--- src/rtl/lzrw1_pkg.sv ---
// Shared types and constants for the LZRW1 input feeder.
package lzrw1_pkg;

   typedef logic [7:0] byte_t;

   typedef enum logic {
      STREAM    = 1'b0,
      WAIT_DONE = 1'b1
   } feeder_state_t;

   localparam int unsigned DEFAULT_BLOCK_BYTES = 4096;

endpackage

--- src/rtl/lzrw1_input_feeder_sync_fifo.sv ---
// Single-clock FIFO with occupancy counter; read data is the head entry (show-ahead).
module sync_fifo #(
   parameter int unsigned WIDTH = 9,
   parameter int unsigned DEPTH = 16
) (
   input  logic             clock,
   input  logic             reset,
   input  logic             push,
   input  logic [WIDTH-1:0] wdata,
   input  logic             pop,
   output logic [WIDTH-1:0] rdata,
   output logic             full,
   output logic             empty
);

   localparam int unsigned AW = $clog2(DEPTH);

   logic [WIDTH-1:0] mem_q [DEPTH];
   logic [AW-1:0]    wr_ptr_q;
   logic [AW-1:0]    rd_ptr_q;
   logic [AW:0]      count_q;
   logic             do_push;
   logic             do_pop;

   // Qualify requests against the current occupancy
   always_comb begin
      full    = (count_q == (AW+1)'(DEPTH));
      empty   = (count_q == '0);
      do_push = push & ~full;
      do_pop  = pop & ~empty;
      rdata   = mem_q[rd_ptr_q];
   end

   // Pointers wrap naturally; occupancy is unchanged on simultaneous push and pop
   always_ff @(posedge clock) begin
      if (reset) begin
         wr_ptr_q <= '0;
         rd_ptr_q <= '0;
         count_q  <= '0;
      end else begin
         if (do_push) wr_ptr_q <= wr_ptr_q + AW'(1);
         if (do_pop)  rd_ptr_q <= rd_ptr_q + AW'(1);
         if (do_push && !do_pop)      count_q <= count_q + (AW+1)'(1);
         else if (!do_push && do_pop) count_q <= count_q - (AW+1)'(1);
      end
   end

   // Storage array, written on accepted pushes only
   always_ff @(posedge clock) begin
      if (do_push) mem_q[wr_ptr_q] <= wdata;
   end

endmodule

--- src/rtl/lzrw1_input_feeder.sv ---
// Buffers host bytes and feeds them to the LZRW1 core one block at a time.
module lzrw1_input_feeder
   import lzrw1_pkg::*;
#(
   parameter int unsigned FIFO_DEPTH  = 16,
   parameter int unsigned BLOCK_BYTES = DEFAULT_BLOCK_BYTES,
   parameter int unsigned CNT_W       = $clog2(BLOCK_BYTES + 1)
) (
   input  logic        clock,
   input  logic        reset,
   input  logic        in_valid,
   input  logic [7:0]  in_data,
   input  logic        in_last,
   output logic        in_ready,
   output logic        valid,
   output logic [7:0]  CurByte,
   output logic        block_last,
   input  logic        finished_cycle,
   output logic        busy,
   output logic [15:0] block_count
);

   logic [8:0]       fifo_rdata;
   logic             fifo_full;
   logic             fifo_empty;
   logic             fifo_push;
   logic             fifo_pop;

   feeder_state_t    state_q;
   logic [CNT_W-1:0] cnt_q;
   logic [CNT_W-1:0] cnt_d;
   logic             last_d;
   logic             valid_q;
   byte_t            cur_q;
   logic             bl_q;
   logic [15:0]      bc_q;

   sync_fifo #(
      .WIDTH (9),
      .DEPTH (FIFO_DEPTH)
   ) u_fifo (
      .clock (clock),
      .reset (reset),
      .push  (fifo_push),
      .wdata ({in_last, in_data}),
      .pop   (fifo_pop),
      .rdata (fifo_rdata),
      .full  (fifo_full),
      .empty (fifo_empty)
   );

   // Handshake, pop request and block-end decision for the head byte
   always_comb begin
      in_ready  = ~fifo_full;
      fifo_push = in_valid & ~fifo_full;
      fifo_pop  = (state_q == STREAM) & ~fifo_empty;
      last_d    = fifo_rdata[8] | (cnt_q == CNT_W'(BLOCK_BYTES - 1));
      cnt_d     = last_d ? '0 : cnt_q + CNT_W'(1);
   end

   // Feeder FSM with registered compressor-side outputs
   always_ff @(posedge clock) begin
      if (reset) begin
         state_q <= STREAM;
         cnt_q   <= '0;
         valid_q <= 1'b0;
         cur_q   <= '0;
         bl_q    <= 1'b0;
         bc_q    <= '0;
      end else begin
         case (state_q)
            STREAM: begin
               if (fifo_pop) begin
                  valid_q <= 1'b1;
                  cur_q   <= fifo_rdata[7:0];
                  bl_q    <= last_d;
                  cnt_q   <= cnt_d;
                  if (last_d) state_q <= WAIT_DONE;
               end else begin
                  valid_q <= 1'b0;
                  bl_q    <= 1'b0;
               end
            end
            WAIT_DONE: begin
               valid_q <= 1'b0;
               bl_q    <= 1'b0;
               if (finished_cycle) begin
                  bc_q    <= bc_q + 16'(1);
                  state_q <= STREAM;
               end
            end
            default: state_q <= STREAM;
         endcase
      end
   end

   // Output drive
   always_comb begin
      valid       = valid_q;
      CurByte     = cur_q;
      block_last  = bl_q;
      block_count = bc_q;
      busy        = ~fifo_empty | (state_q == WAIT_DONE) | valid_q;
   end

endmodule
--- config.mk ---
export PLATFORM = asap7
export DESIGN_NAME = lzrw1_input_feeder
export DESIGN_NICKNAME = d
export VERILOG_FILES = /design/src/rtl/lzrw1_pkg.sv /design/src/rtl/lzrw1_input_feeder_sync_fifo.sv /design/src/rtl/lzrw1_input_feeder.sv
export SDC_FILE = /design/constraint.sdc
export NUM_CORES = 1
export LEC_CHECK = 0
export BUFFER_PORTS_ARGS = -buffer_cell BUFx2_ASAP7_75t_R
export CORE_MARGIN = 1.5
export CORE_UTILIZATION = 45
export CORNER = TC
export DETAILED_ROUTE_END_ITERATION = 8
export PLACE_DENSITY = 0.61
export SLEW_MARGIN = 20
export SYNTH_ARGS = -nofsm -noshare
export SYNTH_HDL_FRONTEND = slang
export SYNTH_SLANG_ARGS = --single-unit
--- constraint.sdc ---
# times in ps, capacitances in fF
create_clock -name clock -period 514 [get_ports clock]
set_input_delay 77.1 -clock clock [delete_from_list [all_inputs] [get_ports clock]]
set_output_delay 77.1 -clock clock [all_outputs]
set_load 2 [all_outputs]
==> results of run 1 <==
[cells by family (layout without fill, tap and decap cells)]
logic type,after synthesis,after routing,synth area share [%]
simple gates,370,370,24.6
compound gates,307,307,23.6
flops,201,201,42.7
buf+inv,135,149,6.87
xor+xnor,16,16,1.89
fa+ha+maj,2,2,0.297
[area by class of cell]
cell class / instances / area [um^2] / share of cell area (%)
multi-input cells: 695 / 69.2 / 48.2
inverters: 57 / 2.51 / 1.74
repair buffers: 48 / 3.60 / 2.51
flip-flops and latches: 201 / 58.6 / 40.8
clock buffers: 44 / 6.07 / 4.22
well taps: 128 / 3.73 / 2.60
[synthesized netlist by cell type, drive strengths merged (14+ instances only)]
cell | count | area (um^2)
AND3 | 38 | 3.34
AOI22 | 18 | 2.62
OR4 | 16 | 1.63
DFFHQN | 201 | 58.6
AO21 | 127 | 11.1
NOR2 | 75 | 6.62
AND2 | 77 | 6.85
AOI21 | 14 | 1.63
OA211 | 23 | 2.68
OR3 | 20 | 1.75
OA21 | 89 | 9.08
INV | 57 | 2.51
OR2 | 20 | 1.75
NAND2 | 100 | 8.75
BUF | 78 | 6.93
[path summary, 6_finish.rpt]
kind / end / cells after the start / slack [ps]
worst min-delay path: u_fifo.count_q[3] / 3 / 11
worst max register to register: u_fifo.count_q[3] / 10 / 126
worst min register to register: u_fifo.mem_q[14][3] / 2 / 65
worst max-delay path: u_fifo.count_q[3] / 10 / 126
[per-stage QoR]
stage                     total power, uW  setup WS [ps]  area (um^2)
final                                1640            126          144
after global placement               1280            128          138
after CTS                            1650            129          144
after detailed placement             1280            125          138
after floorplan                      1230            138          137
after global routing                 1700            115          144
[tightest hold or removal path, stage by stage]
cell and delay [ps]:
BUFx2 13, BUFx2 20, AOI21x1 9
[sequential cells by signal, indices dropped and copies added, names as in the netlist, named ones only]
register	cells
u_fifo.count_q	5
u_fifo.rd_ptr_q	4
cnt_q	13
block_count	16
u_fifo.mem_q	144
valid	1
state_q	1
CurByte	8
u_fifo.wr_ptr_q	4
block_last	1
[timing repair]
item                                    in CTS  in global routing
hold buffers                                 1                  0
endpoints found under the setup margin       0                  0
endpoints found under the hold margin        1                  0
[layer usage]
metal / GRT usage (%) / vias up
M3: 14.7 / 300
M1: - / 3494
M5: 1.34 / 0
M7: 0 / -
M2: 18.6 / 4978
M6: 0 / 0
M4: 1.40 / 56
[where the power goes]
group,internal (uW),leakage (uW),switching [uW]
clock,211,0.00776,163
sequential,623,0.0447,69.2
combinational,298,0.0720,277
total,1130,0.125,509
==> reports/metrics.yaml, run 1 <==
placement:
  portBuffers: 40
  gp_congestion: 0.543
  place_hpwl_mm: 1.62
  placedCellCount: 1128
synth:
  syn_nets: 1046
  synth_area_um2: 137
  async_flop_share_pct: 0
  syn_area_per_cell_um2: 0.133
  synthCells: 1031
  synth_seq_cells: 201
  yosysUniqueCellTypes: 40
  ys_seq_area_share_pct: 42.7
  ys_warn_count: 1
  synth_flop_cell: "DFFHQNx1"
cts:
  post_cts_resized: 0
  h-tree-depth: 1
  postCtsSetupBuffers: 0
  insertion_delay_ps: 96
  tritoncts: "built"
  clk_pin_slew_ps: 16
  tritoncts_num_sinks: 201
  cts_root_buf: "BUFx4"
  cts_buffers: 25
  cts_buffer_depth: 3
grt:
  overflow: 0
  grt_max_degree: 73
  grt_use_total_pct: 7.43
  grt_pass1_wl_mm: 4.07
  grt_pass1_vias: 7918
power:
  max-vdd-ir-drop_uv: 3380
  p_leak_uw: 0.125
  power.density_mw_per_mm2: 11400
timing:
  setup_viol_count_final: 0
  max_slew_margin_pct: 30.0
  rsz0062_at_grt: "false"
  tns_ps: 0
  min_period_ps: 388
  hold_ws_ps: 11.1
  drv_slew: 0
  worst-slew-pin-transition_ps: 224
  max_freq_mhz: 2580
  clock_skew_ps: 8.07
  final.period_utilization_pct: 75.4
  hold_viol_final: 0
cells_and_area:
  drive_gt1_share_pct: 31.7
  final_nets: 1043
  area_delta_synth_final_pct: 4.73
  layout_common_cells: "DFFHQNx1 (200), AO21x1 (127), NAND2x1 (100)"
  n_antenna_cell: 0
  layout.cells.most_common: "DFFHQNx1"
  layout.cells.non_filler: 1173
  post-route-util_pct: 47.7
  fill_cells: 1496
detailed_routing:
  drc: 0
  m4WireLength_um: 143
  dr.max_layer_used: "M5"
  drt_pass1_iterations: 3
  m2_length_mm: 1.17
  wl_per_cell_um: 2.21
  vias: 8828
  first_iter_violations: 165
  wl_mm: 2.59
  wl_m3_mm: 1.21
  drtAntennaViolNets: 0
  avgViaCountPerCell: 7.53
setup_path:
  cpPeakStageDelay_ps: 77
  path_delay_family: "simple AND/OR/NAND/NOR gates"
  endpoint_kind: "flop"
  crit_fanout: 15
  cpMaxStageDelayCell: "DFFHQNx1"
  start_kind: "flop"
  reg2reg_from: "u_fifo.count_q[2]"
  crit_chain: "AND4x2 -> AOI21x1 -> AND2x2 -> INVx1 -> FAx1 -> FAx1 -> INVx1 -> AND3x1 -> OR3x1 -> AOI21x1"
  crit_path_start: "u_fifo.count_q[2]"
  crit_buf_inv: 2
  worstSetupPathType: "flop to flop"
  cp_data_arrival_time_ps: 472
  crit_required_ps: 599
floorplanning:
  start_util_pct: 45.5
  chipWidth_um: 20.5
  die_area_um2: 419
  dieHeight_um: 20.5
  coreArea_um2: 301
  row_count: 64
  pin_count: 41
run_status:
  outcome: "complete, no violations"
hold_path:
  hold_path.class: "input port to flop"
  min-delay-start: "reset"
flow_run:
  maxCapViolCount: 0
Power figures use the tool's default switching activity.
==> run 2: changes to the inputs <==
--- a/config.mk
+++ b/config.mk
@@ -10,7 +10,7 @@
 export CORE_UTILIZATION = 45
 export CORNER = TC
 export DETAILED_ROUTE_END_ITERATION = 8
-export PLACE_DENSITY = 0.61
+export PLACE_DENSITY = 0.64
 export SLEW_MARGIN = 20
 export SYNTH_ARGS = -nofsm -noshare
 export SYNTH_HDL_FRONTEND = slang
==> constraint.sdc (replaced) <==
# times in ps, capacitances in fF
create_clock -name clock -period 350 [get_ports clock]
set_input_delay 52.5 -clock clock [delete_from_list [all_inputs] [get_ports clock]]
set_output_delay 52.5 -clock clock [all_outputs]
set_load 2 [all_outputs]
==> run 2 against run 1 <==
- die area is the same
- worst setup slack lost 110 ps
- combinational power grew 55%
- critical endpoint is now busy
- sequential share of layout area shrank 0.99 points
==> reports/metrics.yaml, run 2 (same netlist as run 1, synthesis figures left out) <==
cells_and_area:
  largest_register_ffs: 144  # unchanged
  fill_cells: 1513  # +1.1%
  layout_common_cells: "DFFHQNx1 (199), AO21x1 (127), NAND2x1 (100)"
  layout.cells.non_filler: 1213  # +3.4%
  n_antenna_cell: 0  # unchanged
  post-route-util_pct: 48.9  # +1.2 points
  drive_gt1_share_pct: 34.4  # +2.7 points
  area_delta_synth_final_pct: 7.35
  regMostFlops: "u_fifo.mem_q"
  final_nets: 1082  # +3.7%
  layout.cells.most_common: "DFFHQNx1"
cts:
  insertion_delay_ps: 99  # +3 ps
  cts_buffer_depth: 3  # unchanged
  cts_buffers: 25  # unchanged
  tritoncts: "built"
  cts_root_buf: "BUFx4"
  tritoncts_num_sinks: 201  # unchanged
  clk_pin_slew_ps: 15  # about the same
  h-tree-depth: 1  # unchanged
detailed_routing:
  avgViaCountPerCell: 7.25  # -3.7%
  first_iter_violations: 188  # +14%
  wl_mm: 2.53  # -2.6%
  drtAntennaViolNets: 0  # unchanged
  drt_pass1_iterations: 4  # +1
  vias: 8789  # -0.44%
  wl_per_cell_um: 2.08  # -5.8%
  drc: 0  # unchanged
power:
  power.density_mw_per_mm2: 16600  # +45%
  max-vdd-ir-drop_uv: 4690  # +39%
  p_leak_uw: 0.131  # +5.0%
  power_uw: 2450  # +49%
timing:
  min_period_ps: 339
  max_freq_mhz: 2950
  hold_viol_final: 0  # unchanged
  tns_ps: 0  # unchanged
  clock_skew_ps: 8.64  # +0.570 ps
  setup_viol_count_final: 0  # unchanged
  worst-slew-pin-transition_ps: 127  # -97.3 ps
  max_slew_margin_pct: 60.5  # +30 points
  rsz0062_at_grt: "false"
  final.period_utilization_pct: 96.8
  drv_slew: 0  # unchanged
grt:
  grt_max_degree: 35  # -52%
  overflow: 0  # unchanged
  grt_pass1_vias: 7949  # +0.39%
  grt_use_total_pct: 7.21  # -0.22 points
  grt_pass1_wl_mm: 3.97  # -2.5%
setup_path:
  worstSetupPathType: "flop to output port"
  cp_data_arrival_time_ps: 286  # -186 ps
  start_kind: "flop"
  crit_buf_inv: 3  # +1
  crit_path_start: "u_fifo.count_q[1]"
  endpoint_kind: "output port"
  cpMaxStageDelayCell: "DFFHQNx1"
  crit_fanout: 9  # -6
  crit_chain: "AND5x2 -> BUFx4f -> AND3x1 -> INVx1 -> BUFx2"
  r2r_end: "u_fifo.count_q[3]"
  r2r_slack_ps: 22  # -105 ps
  path_delay_family: "simple AND/OR/NAND/NOR gates"
  cp.depth: 5  # -5
  cpPeakStageDelay_ps: 64  # -13 ps
  worstRegToRegCells: 9  # -1
  crit_required_ps: 298  # -301 ps
  worstSetupEndpoint: "busy"
  reg2reg_from: "u_fifo.count_q[1]"
floorplanning:
  start_util_pct: 45.5  # unchanged
  coreArea_um2: 301  # unchanged
  row_count: 64  # unchanged
  die_area_um2: 419  # unchanged
  pin_count: 41  # unchanged
  chipWidth_um: 20.5  # unchanged
  dieHeight_um: 20.5  # unchanged
hold_path:
  hold_depth: 2  # -1
  hold_path.class: "input port to flop"
placement:
  portBuffers: 40  # unchanged
  placedCellCount: 1156  # +2.5%
  gp_congestion: 0.548  # +0.81%
  place_hpwl_mm: 1.64  # +1.7%
run_status:
  outcome: "complete, no violations"
flow_run:
  maxCapViolCount: 0  # unchanged
## run 2: what timing repair did
item	in CTS	in global routing
setup buffers	0	1
hold endpoints to repair	34	9
setup endpoints to repair	0	1
gates resized for setup	0	1
hold buffers	10	1
## run 2: how the worst min path moves through the flow
| stage | from | endpoint | slack [ps] |
|---|---|---|---|
| 3_3_place_gp | u_fifo.mem_q[5][4] | u_fifo.mem_q[5][4] | 65 |
| 6_report | in_data[6] | u_fifo.mem_q[9][6] | 3 |
| 4_1_cts | in_data[5] | u_fifo.mem_q[2][5] | 0.1 |
| 3_5_place_dp | u_fifo.mem_q[1][5] | u_fifo.mem_q[1][5] | 65 |
| 2_1_floorplan | reset | u_fifo.count_q[3] | 47 |
| 5_1_grt | in_data[6] | u_fifo.mem_q[9][6] | 0.2 |
## run 2: report_power, final
part           leakage [uW]  internal, uW  switching (uW)
registers            0.0448           915            94.8
clock network       0.00767           298             248
logic                0.0783           468             425
## run 2: layer usage
layer / wire, um / GRT usage [%] / up-vias
M7: 0 / 0 / -
M6: 0 / 0 / 0
M5: 68 / 1.36 / 0
M4: 175 / 1.46 / 56
M3: 1160 / 14.1 / 343
M2: 1120 / 18.2 / 4817
M1: - / - / 3573
## run 2: metrics by stage
| stage | instance area [um^2] | hold WS, ps | worst slack [ps] |
|---|---|---|---|
| after floorplan | 137 | 47.2 | -13.9 |
| final | 147 | 3.39 | 11.3 |
| after global routing | 147 | 0.173 | 0.289 |
| after CTS | 147 | 0.103 | 2.40 |
| after detailed placement | 140 | 64.7 | 17.5 |
| after global placement | 140 | 65.0 | 21.9 |
## run 2: final cells by class
class	count	area (um^2)	share of cell area, %
flip-flops and latches	201	58.6	39.8
multi-input cells	695	69.3	47.0
clock inverters	3	0.292	0.198
repair buffers	87	7.13	4.84
clock buffers	42	5.74	3.90
inverters	57	2.54	1.72
well taps	128	3.73	2.53
==> run 3: changes to the inputs <==
--- a/config.mk
+++ b/config.mk
@@ -10,7 +10,7 @@
 export CORE_UTILIZATION = 45
 export CORNER = TC
 export DETAILED_ROUTE_END_ITERATION = 8
-export PLACE_DENSITY = 0.64
+export PLACE_DENSITY = 0.69
 export SLEW_MARGIN = 20
 export SYNTH_ARGS = -nofsm -noshare
 export SYNTH_HDL_FRONTEND = slang
==> run 3 against run 2 <==
- sequential share of layout area decreased by 0.090 points
- flip-flop and latch count stayed put
- hold slack better by 7.5 ps
- via count rose by 0.60%
- clock skew decreased by 1.2 ps
- highest routed layer unchanged
==> reports/metrics.yaml, run 3 (same netlist as run 1, synthesis figures left out) <==
flow_run:
  maxCapViolCount: 0  # unchanged
setup_path:
  r2r_slack_ps: 21  # about the same
  worstRegToRegCells: 9  # unchanged
  crit_buf_inv: 3  # unchanged
  cp_data_arrival_time_ps: 280  # -6 ps
  cpPeakStageDelay_ps: 65  # about the same
  r2r_end: "u_fifo.count_q[3]"
  crit_chain: "AND5x2 -> BUFx6f -> AND3x1 -> INVx1 -> BUFx2"
  reg2reg_from: "u_fifo.count_q[4]"
  endpoint_kind: "output port"
  path_delay_family: "simple AND/OR/NAND/NOR gates"
  crit_required_ps: 298  # about the same
  worstSetupPathType: "flop to output port"
  cpMaxStageDelayCell: "DFFHQNx1"
  start_kind: "flop"
  crit_fanout: 9  # unchanged
timing:
  drv_slew: 0  # unchanged
  rsz0062_at_grt: "false"
  clock_skew_ps: 7.41  # -1.23 ps
  min_period_ps: 332  # -6.36 ps
  max_slew_margin_pct: 59.4  # -1.0 points
  hold_viol_final: 0  # unchanged
  final.period_utilization_pct: 95.0  # -1.8 points
  worst-slew-pin-transition_ps: 130  # +3.26 ps
  setup_viol_count_final: 0  # unchanged
  tns_ps: 0  # unchanged
  max_freq_mhz: 3010  # +1.9%
floorplanning:
  dieHeight_um: 20.5  # unchanged
  coreArea_um2: 301  # unchanged
  row_count: 64  # unchanged
  die_area_um2: 419  # unchanged
  pin_count: 41  # unchanged
  chipWidth_um: 20.5  # unchanged
  start_util_pct: 45.5  # unchanged
cts:
  tritoncts: "built"
  clk_pin_slew_ps: 16  # about the same
  h-tree-depth: 1  # unchanged
  cts_root_buf: "BUFx4"
  cts_buffers: 25  # unchanged
  tritoncts_num_sinks: 201  # unchanged
  insertion_delay_ps: 98  # about the same
  cts_buffer_depth: 3  # unchanged
power:
  power.density_mw_per_mm2: 16700  # +0.76%
  p_seq_share_pct: 40.7  # -0.5 points
  p_clk_share_pct: 23.2  # +0.9 points
  switchingPower_uw: 769  # +0.15%
  p_int_uw: 1700  # +1.4%
  p_leak_uw: 0.131  # +0.41%
  switching_share_pct: 31.1  # -0.26 points
  power_uw: 2470  # +0.99%
  pwr-share-comb_pct: 36.1  # -0.3 points
  max-vdd-ir-drop_uv: 4820  # +2.9%
hold_path:
  min-delay-start: "finished_cycle"
  holdPathEnd: "block_count[0]"
  hold_path.class: "input port to flop"
  hold_depth: 4  # +2
cells_and_area:
  regMostFlops: "u_fifo.mem_q"
  area_delta_synth_final_pct: 7.59
  n_antenna_cell: 0  # unchanged
  layout_common_cells: "DFFHQNx1 (199), AO21x1 (127), NAND2x1 (100)"
  seq_area_um2: 58.6  # unchanged
  layout.cells.most_common: "DFFHQNx1"
  largest_register_ffs: 144  # unchanged
  drive_gt1_share_pct: 34.4  # +0.060 points
  fill_cells: 1497  # -1.1%
  multi_input_area_um2: 69.3  # unchanged
  final_nets: 1082  # unchanged
grt:
  grt_use_total_pct: 7.17  # -0.039 points
  grt_pass1_wl_mm: 3.95  # -0.43%
  grt_max_degree: 73  # +110%
  grt_pass1_vias: 7882  # -0.84%
  overflow: 0  # unchanged
detailed_routing:
  drc: 0  # unchanged
  wl_m3_mm: 1.18  # +1.3%
  first_iter_violations: 173  # -8.0%
  avgViaCountPerCell: 7.28  # +0.52%
  m2_length_mm: 1.08  # -3.6%
  wl_per_cell_um: 2.05  # -1.5%
  m4WireLength_um: 184  # +5.1%
  wl_mm: 2.49  # -1.4%
  drt_pass1_iterations: 3  # -1
  vias: 8842  # +0.60%
  drtAntennaViolNets: 0  # unchanged
placement:
  gp_congestion: 0.532  # -2.9%
  place_hpwl_mm: 1.57  # -4.7%
  portBuffers: 40  # unchanged
run_status:
  outcome: "complete, no violations"
-- run 3: changes by cell type in the layout (fill, tap and decap cells not counted) --
| cell | change |
|---|---|
| BUFx10 | +4 |
| BUFx2 | +2 |
| BUFx4f | -3 |
| BUFx6f | -2 |
| INVx5 | -1 |
| INVx6 | +1 |
-- run 3: worst reg2reg max path: cells and delay by family, from the launching register on --
kind | cells | stage delay [ps]
buffers and inverters | 1 | 8
adder cells (fa/ha/maj) | 2 | 80
AO/OA/AOI/OAI | 1 | 14
AND/OR/NAND/NOR | 5 | 155
flip-flops | 1 | 60
-- run 3: power by group through the flow --
stage	clock network, uW	logic, uW	registers (uW)
global placement	0	881	1030
detailed placement	0	884	1030
CTS	579	888	1010
floorplan	0	795	1020
finish	574	893	1010
global route	603	938	1010
-- run 3: repair_timing --
item	in CTS	in global routing
setup endpoints to repair	0	1
endpoints found under the hold margin	10	54
setup buffers	0	1
gates resized for setup	0	2
hold buffers	6	7
-- run 3: how the worst max path moves through the flow --
stage | cells after the start | end | startpoint
after floorplan | 10 | u_fifo.count_q[3] | u_fifo.count_q[3]
after global placement | 9 | u_fifo.count_q[3] | u_fifo.count_q[1]
after detailed placement | 9 | u_fifo.count_q[3] | u_fifo.count_q[1]
after CTS | 5 | busy | u_fifo.count_q[1]
after global routing | 5 | busy | u_fifo.count_q[4]
final | 5 | busy | u_fifo.count_q[1]
-- run 3: cell type report --
cell class	instances	share of cell area, %
timing repair buffer	87	4.79
sequential	201	39.7
inverter	57	1.72
clock buffer	43	4.15
clock inverter	3	0.207
tap	128	2.53
multi-input combinational	695	46.9
-- run 3: through the flow --
step | instances | setup WS, ps | utilization, % | area, um^2 | hold slack (ps)
after global routing | 1214 | 3.54 | 49.0 | 148 | 5.51
final | 1214 | 17.7 | 49.0 | 148 | 10.9
after global placement | 1154 | 21.3 | 46.5 | 140 | 64.9
after detailed placement | 1154 | 12.2 | 46.5 | 140 | 64.7
after CTS | 1206 | 2.86 | 48.8 | 147 | 0.0353
after floorplan | 1031 | -13.9 | - | 137 | 47.2
-- run 3: per-layer routing --
layer	up-vias	share of wire, %	global-route usage [%]
M6	0	0	0
M1	3572	-	-
M3	365	47	14.3
M5	0	1.9	1.08
M2	4859	43	17.9
M4	46	7.4	1.49
M7	-	0	0
